<file path="src/rtl/mem_wb_stage.sv">
// MEM/WB pipeline register, writeback port, architectural flags, sticky halt.
// Optional retired-instruction counter enabled by defining RETIRE_CNT_EN.
module mem_wb_stage #(
    parameter int DATA_W = 16,
    parameter int REG_AW = 4,
    parameter int CNT_W  = 16
) (
    input  logic              clk,
    input  logic              rst_n,
    input  logic              stall,
    input  logic              flush,
    input  logic              valid_in,
    input  logic [DATA_W-1:0] memData,
    input  logic [DATA_W-1:0] aluResult,
    input  logic              memToReg,
    input  logic              regWe_in,
    input  logic [REG_AW-1:0] dst_in,
    input  logic              zr_in,
    input  logic              ne_in,
    input  logic              ov_in,
    input  logic              zrEn_MEM,
    input  logic              neEn_MEM,
    input  logic              ovEn_MEM,
    input  logic              hlt_in,
    output logic [DATA_W-1:0] wbData,
    output logic [REG_AW-1:0] wbDst,
    output logic              wbWe,
    output logic              zr,
    output logic              ne,
    output logic              ov,
    output logic              hlt,
    output logic [CNT_W-1:0]  retireCnt
);

    // Pipeline control: stall freezes everything and beats flush; once a HLT
    // is stored the stage never captures again, so the halt is self-sustaining.
    logic              valid_q, valid_d;
    logic              m2r_q, m2r_d;
    logic              regwe_q, regwe_d;
    logic [REG_AW-1:0] dst_q, dst_d;
    logic [DATA_W-1:0] memdata_q, memdata_d;
    logic [DATA_W-1:0] alu_q, alu_d;
    logic              hlt_q, hlt_d;
    logic              zr_q, zr_d;
    logic              ne_q, ne_d;
    logic              ov_q, ov_d;

    logic cap;
    logic retire;

    assign hlt    = valid_q & hlt_q;
    assign cap    = !stall & !hlt;
    assign retire = cap & !flush & valid_in;

    always_comb begin
        valid_d   = valid_q;
        m2r_d     = m2r_q;
        regwe_d   = regwe_q;
        dst_d     = dst_q;
        memdata_d = memdata_q;
        alu_d     = alu_q;
        hlt_d     = hlt_q;
        zr_d      = zr_q;
        ne_d      = ne_q;
        ov_d      = ov_q;
        if (cap) begin
            if (flush) begin
                valid_d = 1'b0;
                regwe_d = 1'b0;
                hlt_d   = 1'b0;
            end else begin
                valid_d   = valid_in;
                m2r_d     = memToReg;
                regwe_d   = regWe_in;
                dst_d     = dst_in;
                memdata_d = memData;
                alu_d     = aluResult;
                hlt_d     = hlt_in;
            end
        end
        // Flags come straight from the instruction leaving MEM, so the next
        // instruction sees them when it reaches MEM one cycle later.
        if (retire) begin
            if (zrEn_MEM) zr_d = zr_in;
            if (neEn_MEM) ne_d = ne_in;
            if (ovEn_MEM) ov_d = ov_in;
        end
    end

    always_ff @(posedge clk or negedge rst_n) begin
        if (!rst_n) begin
            valid_q   <= 1'b0;
            m2r_q     <= 1'b0;
            regwe_q   <= 1'b0;
            dst_q     <= '0;
            memdata_q <= '0;
            alu_q     <= '0;
            hlt_q     <= 1'b0;
            zr_q      <= 1'b0;
            ne_q      <= 1'b0;
            ov_q      <= 1'b0;
        end else begin
            valid_q   <= valid_d;
            m2r_q     <= m2r_d;
            regwe_q   <= regwe_d;
            dst_q     <= dst_d;
            memdata_q <= memdata_d;
            alu_q     <= alu_d;
            hlt_q     <= hlt_d;
            zr_q      <= zr_d;
            ne_q      <= ne_d;
            ov_q      <= ov_d;
        end
    end

    assign wbData = m2r_q ? memdata_q : alu_q;
    assign wbDst  = dst_q;
    assign wbWe   = valid_q & regwe_q & !hlt;
    assign zr     = zr_q;
    assign ne     = ne_q;
    assign ov     = ov_q;

`ifdef RETIRE_CNT_EN
    logic [CNT_W-1:0] cnt_q, cnt_d;

    always_comb begin
        cnt_d = cnt_q;
        if (retire) cnt_d = cnt_q + {{(CNT_W-1){1'b0}}, 1'b1};
    end

    always_ff @(posedge clk or negedge rst_n) begin
        if (!rst_n) cnt_q <= '0;
        else        cnt_q <= cnt_d;
    end

    assign retireCnt = cnt_q;
`else
    assign retireCnt = '0;
`endif

endmodule

</file>
<file path="config.mk">
export PLATFORM = asap7
export DESIGN_NAME = mem_wb_stage
export DESIGN_NICKNAME = d
export VERILOG_FILES = /design/src/rtl/mem_wb_stage.sv
export SDC_FILE = /design/constraint.sdc
export NUM_CORES = 1
export LEC_CHECK = 0
export BUFFER_PORTS_ARGS = -buffer_cell BUFx4_ASAP7_75t_R
export CAP_MARGIN = 0
export CORE_MARGIN = 1
export CORE_UTILIZATION = 55
export CORNER = TC
export CTS_CLUSTER_DIAMETER = 8
export CTS_CLUSTER_SIZE = 20
export DETAILED_ROUTE_END_ITERATION = 8
export PLACE_DENSITY = 0.88
export SLEW_MARGIN = 15
export SYNTH_ARGS = -nofsm -noshare
export SYNTH_HDL_FRONTEND = slang
export SYNTH_SLANG_ARGS = --single-unit
</file>
<file path="constraint.sdc">
# times in ps, capacitances in fF
create_clock -name clk -period 380 [get_ports clk]
set_input_delay 57 -clock clk [delete_from_list [all_inputs] [get_ports clk]]
set_output_delay 57 -clock clk [all_outputs]
set_load 1 [all_outputs]
</file>
# ---- Yosys cells after proc, flatten, opt, wreduce, memory -nomap -nowiden
# Index checks and enable logic that the tools add are counted.
# Widths: inputs -> output; s select.
dict set report classes {
  add_sub_neg 0
  mul 0
  n_div 0
  n_lt_le_gt_ge 0
  eq_ne 0
  shifts 0
  mux 4
  n_bitwise 7
  n_reduce_logical 7
}
# cell count
set ops {}
lappend ops {{$mux 16} 1}
lappend ops {{$reduce_and 2->1} 4}
lappend ops {{$and 1x1->1} 6}
lappend ops {{$logic_not 1->1} 3}
lappend ops {{$mux 1} 3}
lappend ops {{$not 1->1} 1}
dict set report word_totals {
  register_bits 43
  latchBits 0
  ramBits 0
  rom_bits 0
  input_bits 50
  wordCells 28
  mem_count 0
}

# ---- Logic depth before layout (Yosys ltp)
# Gate-level depths: netlist of the first run.
dict set report depth {
  word_depth 6
  depth_mapped 5
  depth_no_buf 4
}

# ---- Least setup slack after synthesis of the first run
# OpenSTA, ideal clock, no wires.
dict set report synth_path {
  path_kind {register to output}
  startpoint {register m2r_q}
  endpoint {output port wbData[0]}
  arrival_ps 159.2
  required_ps 323.0
  path_slack_ps 163.8
  path_stages_with_launch 5
  n_path_buf 2
  cell_sequence {DFFASRHQNx1 BUFx2 BUFx2 NAND2x1 OA21x2}
}
dict set report synth_between {
  elab_chain_len 1
}
# element line
set synth_lines {}
lappend synth_lines {{start: declaration} 38} ;# logic m2r_q, m2r_d;
lappend synth_lines {{start signal: assignment} 104} ;# m2r_q <= m2r_d;
lappend synth_lines {{$mux 16} 116} ;# assign wbData = m2r_q ? memdata_q : alu_q;
lappend synth_lines {{end: declaration} 25} ;# output logic [DATA_W-1:0] wbData,
# Every way passes these cells.

# ---- Final worst setup path of the first run
dict set report layout_path {
  startpoint {register m2r_q}
  endpoint {output port wbData[1]}
}
# The elaborated chain is that of the path after synthesis.

==> results of run 1 <==
==> critical path, cell delays in order (launching register included) <==
cell	delay (ps)
DFFASRHQNx1	86
BUFx3	52
NAND2x1	28
OA21x2	26
BUFx4	24
==> synth_stat cells <==
| cell type | number |
|---|---|
| AND3x1 | 38 |
| AND4x1 | 3 |
| AO21x1 | 10 |
| AO21x2 | 30 |
| AOI21x1 | 2 |
| BUFx2 | 25 |
| BUFx3 | 3 |
| BUFx4f | 1 |
| BUFx6f | 4 |
| DFFASRHQNx1 | 43 |
| INVx1 | 44 |
| INVx3 | 1 |
| NAND2x1 | 20 |
| NAND2x2 | 1 |
| NOR2x2 | 1 |
| OA21x2 | 19 |
| OR2x2 | 1 |
| OR4x1 | 1 |
| OR5x1 | 3 |
| TIEHIx1 | 1 |
| TIELOx1 | 1 |
==> cell usage in the layout, fill, tap and decap left out <==
cell         count
BUFx4           74
INVx1           44
DFFASRHQNx1     43
TIEHIx1         43
AND3x1          38
AO21x2          30
NAND2x1         20
OA21x2          19
TIELOx1         16
AO21x1          10
BUFx2            6
AND4x1           3
OR5x1            3
BUFx3            3
AOI21x1          2
OR2x2            1
INVx3            1
NOR2x2           1
NAND2x2          1
OR4x1            1
==> report_power, final <==
| part | internal (W) | leakage [nW] | switching [W] |
|---|---|---|---|
| combinational | 0.0000121 | 31.4 | 0.0000128 |
| sequential | 0.0000738 | 6.22 | 0 |
| clock | 0.0000161 | 0.409 | 0.0000399 |
| total | 0.000102 | 38.0 | 0.0000527 |
==> path summary, 6_finish.rpt <==
kind                            slack (ps)         start  depth (start not counted)       endpoint
worst min register to register          69  memdata_q[2]                          2   memdata_q[2]
worst max register to register          89       valid_q                          3  memdata_q[15]
worst min-delay path                    14         rst_n                          1  memdata_q[10]
worst max-delay path                    39         m2r_q                          4      wbData[1]
max in group asynchronous              333         rst_n                          1  memdata_q[14]
min in group clk                        25        hlt_in                          2          hlt_q
==> cell families after synthesis <==
kind of cell / Yosys count
other: 2
AO/OA/AOI/OAI: 61
AND/OR/NAND/NOR: 68
flip-flops: 43
buffers and inverters: 78
==> stage by stage <==
stage,power (W),cells
2_1_floorplan,0.0000869,309
3_3_place_gp,0.000101,409
3_5_place_dp,0.000101,409
4_1_cts,0.000154,415
5_1_grt,0.000160,415
6_report,0.000155,415
==> flip-flops by register name, indices dropped and copies added, names as in the netlist <==
name and flops:
hlt_q 1, m2r_q 1, zr 1, valid_q 1, ne 1, alu_q 16, ov 1, memdata_q 16
regwe_q 1, wbDst 4
==> final cells by class <==
| cell class | count | area [sq um] |
|---|---|---|
| clock buffers | 6 | 0.437 |
| multi-input cells | 129 | 12.3 |
| repair buffers | 77 | 7.81 |
| flip-flops and latches | 43 | 16.3 |
| inverters | 45 | 2.00 |
| well taps | 56 | 1.63 |
| tie cells | 59 | 2.58 |
| fillers | 313 | 15.7 |
==> layer usage <==
| metal | part of all wire [%] | routed length (um) | track usage, % |
|---|---|---|---|
| M2 | 35 | 241 | 18.9 |
| M3 | 47 | 323 | 17.0 |
| M4 | 12 | 83 | 4.11 |
| M5 | 5.3 | 36 | 3.45 |
| M6 | 0 | 0 | 0 |
| M7 | 0 | 0 | 0 |
==> flow_summary.yaml, run 1 <==
outcome:
  status: "completed"
timing:
  fin_crit_sh_pct: 89.7
  rsz0062_at_grt: "no"
  tns_ps: 0
  finalHoldViolCount: 0
  worst_pin_slew_ps: 143
  period_minus_slack_ps: 341
  slew_headroom_pct: 55.4
  holdWs_ps: 14.2
  finClkSkew_ps: 4.06
  fmax_ghz: 2.94
  setup_ws_ps: 39.3
  finalSetupViolations: 0
  slew_viol_final: 0
flow_run:
  maxCapViolations: 0
logic_synthesis:
  synth_xor_area_share_pct: 0
  synth_area_leaders: "DFFASRHQNx1, AND3x1, AO21x2"
  synth_comb_area_leader: "simple AND/OR/NAND/NOR gates"
  synth_compound_area_share_pct: 18.2
  yosys_register_bits: 43
  synth.top_cell.area_share_pct: 48.7
  netlist_area_sq_um: 33.5
  synth_cell_types: 21
  syn_area_per_cell_sq_um: 0.133
  yosysSeqAreaShare_pct: 48.7
  synthSimpleGateAreaFrac_pct: 18.5
  syn-instance-count: 252
  synth_largest_area_cell: "DFFASRHQNx1"
  synthAdderAreaFrac_pct: 0
  yosysWarnings: 1
detailed_routing:
  num_vias: 2561
  first_iter_violations: 50
  drtAntennaViolNets: 0
  postRouteWirelength_um: 685
  vias_per_cell: 6.17
  drcViolationCount: 0
  dr.pass1.iters: 4
  wl_per_cell_um: 1.65
critical_path:
  cp_data_required_time_ps: 323
  cp.arrival_ps: 284
  critical_path.max_fanout: 28
  start_kind: "flop"
  crit_type: "flop to output port"
  crit_path_end_kind: "output port"
floorplanning:
  die_y_um: 9.80
  fp.dieArea_sq_um: 96.1
  row_count: 28
  die_x_um: 9.80
  initial_core_util_pct: 57.0
  core_sq_um: 58.8
  pin_count: 91
clock_network:
  cts_buffers: 5
  clkSinkCount: 43
  cts_buffer_depth: 2
  post-cts-setup-buffers: 0
  ctsHtreeMaxLevel: 2
  clock_latency_ps: 53
  clk_pin_slew_ps: 36
  cts_hold_buf: 0
  cts_resized: 0
  cts-root-buf: "BUFx2"
  cts_tree: "built"
final_layout:
  syn_to_final_growth_pct: 28.6
  drive_gt1_share_pct: 37.9
  fin_area_sq_um: 43.1
  diodes: 0
  final_core_util_pct: 73.3
  nNetsFinal: 410
pwr:
  power_leakage_nw: 38.0
  vdd_drop_max_uv: 1320
  powerDensity_mw_per_mm2: 3590
grt:
  globalRouteOverflowTotal: 0
  grt_pass1_wl_mm: 1.11
  grt_usage_pct: 8.83
  grt_pass1_vias: 2463
  grt_max_degree: 44
worst_hold_path:
  hold_path_class: "primary input to async pin"
placed_design:
  io_buffer_count: 74
  placed_area_sq_um: 42.6
  place_congestion: 0.553
  hpwl_um: 507
  place_ws_ps: 98.9
Power figures use the tool's default switching activity.
==> run 2: changes to the inputs <==
Settings changed: CAP_MARGIN 0 to 10, CORE_UTILIZATION 55 to 40, PLACE_DENSITY 0.88 to 0.69.
==> run 2 against run 1 <==
Net effect:
- die area increased by 29%
- clock-buffer cell count rose by 2
- critical path depth shrank 1
- register-to-register slack hardly changed
- non-clock buffer count unchanged
- utilization fell by 19 points
- worst setup slack better by 33 ps
- flip-flop and latch count stayed put
- maximum frequency is 11% higher
- global-route usage fell by 2.1 points
- largest cell class unchanged
==> flow_summary.yaml, run 2 (same netlist as run 1, synthesis figures left out) <==
outcome:
  status: "completed"
placed_design:
  hpwl_um: 499
  io_buffer_count: 74
  place_ws_ps: 91.3
  place_congestion: 0.520
  placed_area_sq_um: 42.9
detailed_routing:
  dr_wl_m3_um: 310
  wl_m2_um: 239
  dr.pass1.iters: 4
  postRouteWirelength_um: 677
  vias_per_cell: 5.69
  wl_per_cell_um: 1.59
  drtAntennaViolNets: 0
  num_vias: 2428
  wl_m4_um: 82
  drcViolationCount: 0
  first_iter_violations: 50
  route.top_layer_used: "M5"
clock_network:
  cts_tree: "built"
  clk_pin_slew_ps: 38
  clkSinkCount: 43
  cts_buffer_depth: 2
  cts_resized: 0
  cts_buffers: 5
  post-cts-setup-buffers: 0
  cts-root-buf: "BUFx2"
  clock_latency_ps: 54
  ctsHtreeMaxLevel: 2
  cts_hold_buf: 0
final_layout:
  syn_to_final_growth_pct: 30.3
  mostFrequentLayoutCells: "BUFx4, INVx1, DFFASRHQNx1, TIEHIx1, AND3x1"
  drive_gt1_share_pct: 38.2
  layout_commonest_cell: "BUFx4"
  diodes: 0
  fin_area_sq_um: 43.7
  final_core_util_pct: 54.0
  nNetsFinal: 410
grt:
  grt_max_degree: 44
  grt_pass1_wl_mm: 1.09
  globalRouteOverflowTotal: 0
  grt_pass1_vias: 2385
  grt_usage_pct: 6.76
timing:
  slew_viol_final: 0
  slew_headroom_pct: 57.7
  worst_pin_slew_ps: 135
  finClkSkew_ps: 5.14
  tns_ps: 0
  finalHoldViolCount: 0
  fmax_ghz: 3.25
  finalSetupViolations: 0
  period_minus_slack_ps: 307
  fin_crit_sh_pct: 80.9
  setup_ws_ps: 72.7
  rsz0062_at_grt: "no"
floorplanning:
  row_count: 33
  die_y_um: 11.2
  pin_count: 91
  core_sq_um: 80.8
  initial_core_util_pct: 41.4
  die_x_um: 11.2
  fp.dieArea_sq_um: 124
pwr:
  vdd_drop_max_uv: 1140
  p_sw_w: 0.0000539
  power_leakage_nw: 38.4
  powerDensity_mw_per_mm2: 3880
  combinationalPowerShare_pct: 14.6
  p_seq_share_pct: 43.5
  power_switching_share_pct: 31.8
  clockPowerShare_pct: 41.8
  power.internal_w: 0.000115
flow_run:
  maxCapViolations: 0
critical_path:
  crit_type: "flop to output port"
  start_kind: "flop"
  cp_data_required_time_ps: 323
  critical_path.max_fanout: 22
  crit_path_end_kind: "output port"
  cp.arrival_ps: 250
worst_hold_path:
  hold_path_class: "primary input to async pin"
-- run 2: cell types whose count changed in the layout (fill, tap and decap cells not counted), sizes merged --
| cell | previous run | this run |
|---|---|---|
| BUF | 83 | 85 |
-- run 2: metal layers --
metal	vias up	global-route usage [%]
M2	1255	13.8
M4	51	3.27
M6	0	0
M1	948	-
M7	-	0
M3	174	13.1
M5	0	3.09
-- run 2: worst paths after layout --
kind | from | end | slack (ps) | cells after the start
min reg2reg | regwe_q | regwe_q | 67 | 2
min in group clk | hlt_in | hlt_q | 23 | 2
max in group asynchronous | rst_n | memdata_q[2] | 333 | 1
max | hlt_q | hlt | 73 | 3
min | rst_n | memdata_q[10] | 15 | 1
max reg2reg | valid_q | memdata_q[11] | 89 | 3
-- run 2: worst max-delay path, stage by stage (launching register included) --
cell and delay [ps]:
DFFASRHQNx1 78, OR2x2 64, INVx3 20, BUFx4 31
-- run 2: layout make-up --
cell class / instances / area, sq um
Fill cell: 477 / 37.2
Sequential cell: 43 / 16.3
Multi-Input combinational cell: 129 / 12.3
Timing Repair Buffer: 77 / 7.81
Tie cell: 59 / 2.58
Inverter: 45 / 2.00
Tap cell: 66 / 1.92
Clock buffer: 8 / 0.714
-- run 2: power groups by stage --
stage	clock (W)	combinational, W	sequential [W]
after global placement	0	0.0000247	0.0000767
after detailed placement	0	0.0000247	0.0000767
after global routing	0.0000756	0.0000264	0.0000737
after CTS	0.0000721	0.0000248	0.0000737
after floorplan	0	0.0000102	0.0000767
final	0.0000708	0.0000248	0.0000738
-- run 2: per-stage QoR --
stage	std cells	hold slack, ps	total power, W
after floorplan	309	35.8	0.0000869
after global placement	419	69.5	0.000101
after detailed placement	419	69.3	0.000101
after CTS	427	15.9	0.000171
after global routing	427	15.3	0.000176
final	427	15.5	0.000169
==> run 3: changes to the inputs <==
Settings changed: PLACE_DENSITY 0.69 to 0.71.
Clock period 380 ps to 257 ps, I/O delays scaled along.
==> run 3 against run 2 <==
Net effect:
- the run now ends with setup timing unresolved
- global-route usage rose by 0.57 points
- critical endpoint is now wbData[4]
- sequential share of layout area down 2.4 points
- clock power rose by 48%
==> flow_summary.yaml, run 3 (same netlist as run 1, synthesis figures left out) <==
timing:
  fmax_ghz: 3.82
  finClkSkew_ps: 5.12
  slew_viol_final: 0
  finalHoldViolCount: 0
  holdWs_ps: 4.73
  worst_pin_slew_ps: 107
  fin_crit_sh_pct: 102
  setup_ws_ps: -5.12
  slew_headroom_pct: 66.7
  period_minus_slack_ps: 262
  finalSetupViolations: 16
  rsz0062_at_grt: "yes"
floorplanning:
  die_y_um: 11.2
  fp.dieArea_sq_um: 124
  core_sq_um: 80.8
  row_count: 33
  initial_core_util_pct: 41.4
  die_x_um: 11.2
  pin_count: 91
placed_design:
  io_buffer_count: 74
  place_congestion: 0.519
  placed_area_sq_um: 43.6
  place_ws_ps: 45.3
  hpwl_um: 516
final_layout:
  mostFrequentLayoutCells: "BUFx4, INVx1, DFFASRHQNx1, TIEHIx1, AND3x1"
  diodes: 0
  layout_commonest_cell: "BUFx4"
  n_fill_cell: 472
  syn_to_final_growth_pct: 39.4
  fin_area_sq_um: 46.7
  nNetsFinal: 424
  drive_gt1_share_pct: 43.5
clock_network:
  ctsHtreeMaxLevel: 2
  clock_latency_ps: 54
  cts-root-buf: "BUFx2"
  clkSinkCount: 43
  clk_pin_slew_ps: 38
  cts_tree: "built"
  cts_buffer_depth: 2
  cts_buffers: 5
pwr:
  vdd_drop_max_uv: 1910
  power.internal_w: 0.000171
  power_switching_share_pct: 31.9
  combinationalPowerShare_pct: 14.9
  power_leakage_nw: 46.4
  p_seq_share_pct: 43.4
  p_sw_w: 0.0000803
  clockPowerShare_pct: 41.8
  powerDensity_mw_per_mm2: 5390
critical_path:
  crit_type: "flop to output port"
  cp.arrival_ps: 224
  crit_path_end_kind: "output port"
  r2r_cells: 5
  critical_path.max_fanout: 6
  start_kind: "flop"
  cp_data_required_time_ps: 218
detailed_routing:
  vias_per_cell: 5.74
  num_vias: 2531
  wl_per_cell_um: 1.61
  postRouteWirelength_um: 710
  first_iter_violations: 87
  drtAntennaViolNets: 0
  drcViolationCount: 0
  dr.pass1.iters: 3
flow_run:
  maxCapViolations: 0
worst_hold_path:
  hold-path-cell-count: 2
  hold_path_class: "primary input to flop"
grt:
  grt_pass1_wl_mm: 1.17
  grt_usage_pct: 7.33
  globalRouteOverflowTotal: 0
  grt_max_degree: 44
  grt_pass1_vias: 2644
outcome:
  status: "finished, violations left"
  failed_checks: "setup timing"
[run 3: cell count changes in the layout (fill, tap and decap cells not counted), moves of 5 or more]
cell	before	now
BUFx4	74	58
BUFx6f	0	16
NAND2x1	20	9
NAND2x2	1	12
BUFx3	3	8
BUFx4f	0	5
[run 3: layout make-up]
type                    instances  area, sq um  area share, %
flip-flops and latches         43         16.3           34.9
clock buffers                   8        0.714           1.53
multi-input cells             129         13.0           27.8
well taps                      66         1.92           4.12
inverters                      45         2.00           4.28
tie cells                      59         2.58           5.53
repair buffers                 91         10.2           21.9
[run 3: per-stage QoR]
stage	util, %	total power, W	cells	setup TNS [ps]
CTS	57.6	0.000253	440	-70.2
detailed placement	54.0	0.000150	426	0
finish	57.8	0.000251	441	-43.4
global placement	54.0	0.000150	426	0
global route	57.8	0.000261	441	-208
floorplan	-	0.000128	309	0
[run 3: power groups by stage]
stage | combinational [W] | sequential [W] | clock (W)
2_1_floorplan | 0.0000151 | 0.000113 | 0
3_3_place_gp | 0.0000369 | 0.000113 | 0
3_5_place_dp | 0.0000369 | 0.000113 | 0
4_1_cts | 0.0000372 | 0.000109 | 0.000106
5_1_grt | 0.0000396 | 0.000109 | 0.000113
6_report | 0.0000374 | 0.000109 | 0.000105
[run 3: routing by layer]
| metal | up-vias | wire (um) | GRT usage [%] |
|---|---|---|---|
| M7 | - | 0 | 0 |
| M5 | 0 | 45 | 3.09 |
| M1 | 976 | - | - |
| M6 | 0 | 0 | 0 |
| M4 | 52 | 75 | 3.82 |
| M3 | 149 | 332 | 14.0 |
| M2 | 1354 | 257 | 15.2 |
[run 3: worst max-delay path: stages, from the launching register on]
cell and delay (ps):
DFFASRHQNx1 66, BUFx6f 27, BUFx12f 22, NAND2x2 11, OA21x2 24, BUFx6f 15
[run 3: repair_timing]
action / in CTS / in global routing
pin swaps: 16 / 1
setup buffers: 2 / 1
gates resized for setup: 53 / 0
hold buffers: 1 / 0
setup endpoints to repair: 16 / 17
gates cloned: 3 / 0
hold endpoints to repair: 13 / 0
[run 3: path summary, 6_finish.rpt]
| path | startpoint | end | slack (ps) |
|---|---|---|---|
| max in group asynchronous | rst_n | memdata_q[11] | 212 |
| max reg2reg | valid_q | alu_q[0] | 31 |
| min in group asynchronous | rst_n | zr | 10 |
| min reg2reg | memdata_q[5] | memdata_q[5] | 68 |
| max | m2r_q | wbData[4] | -5 |
| min | hlt_in | hlt_q | 5 |
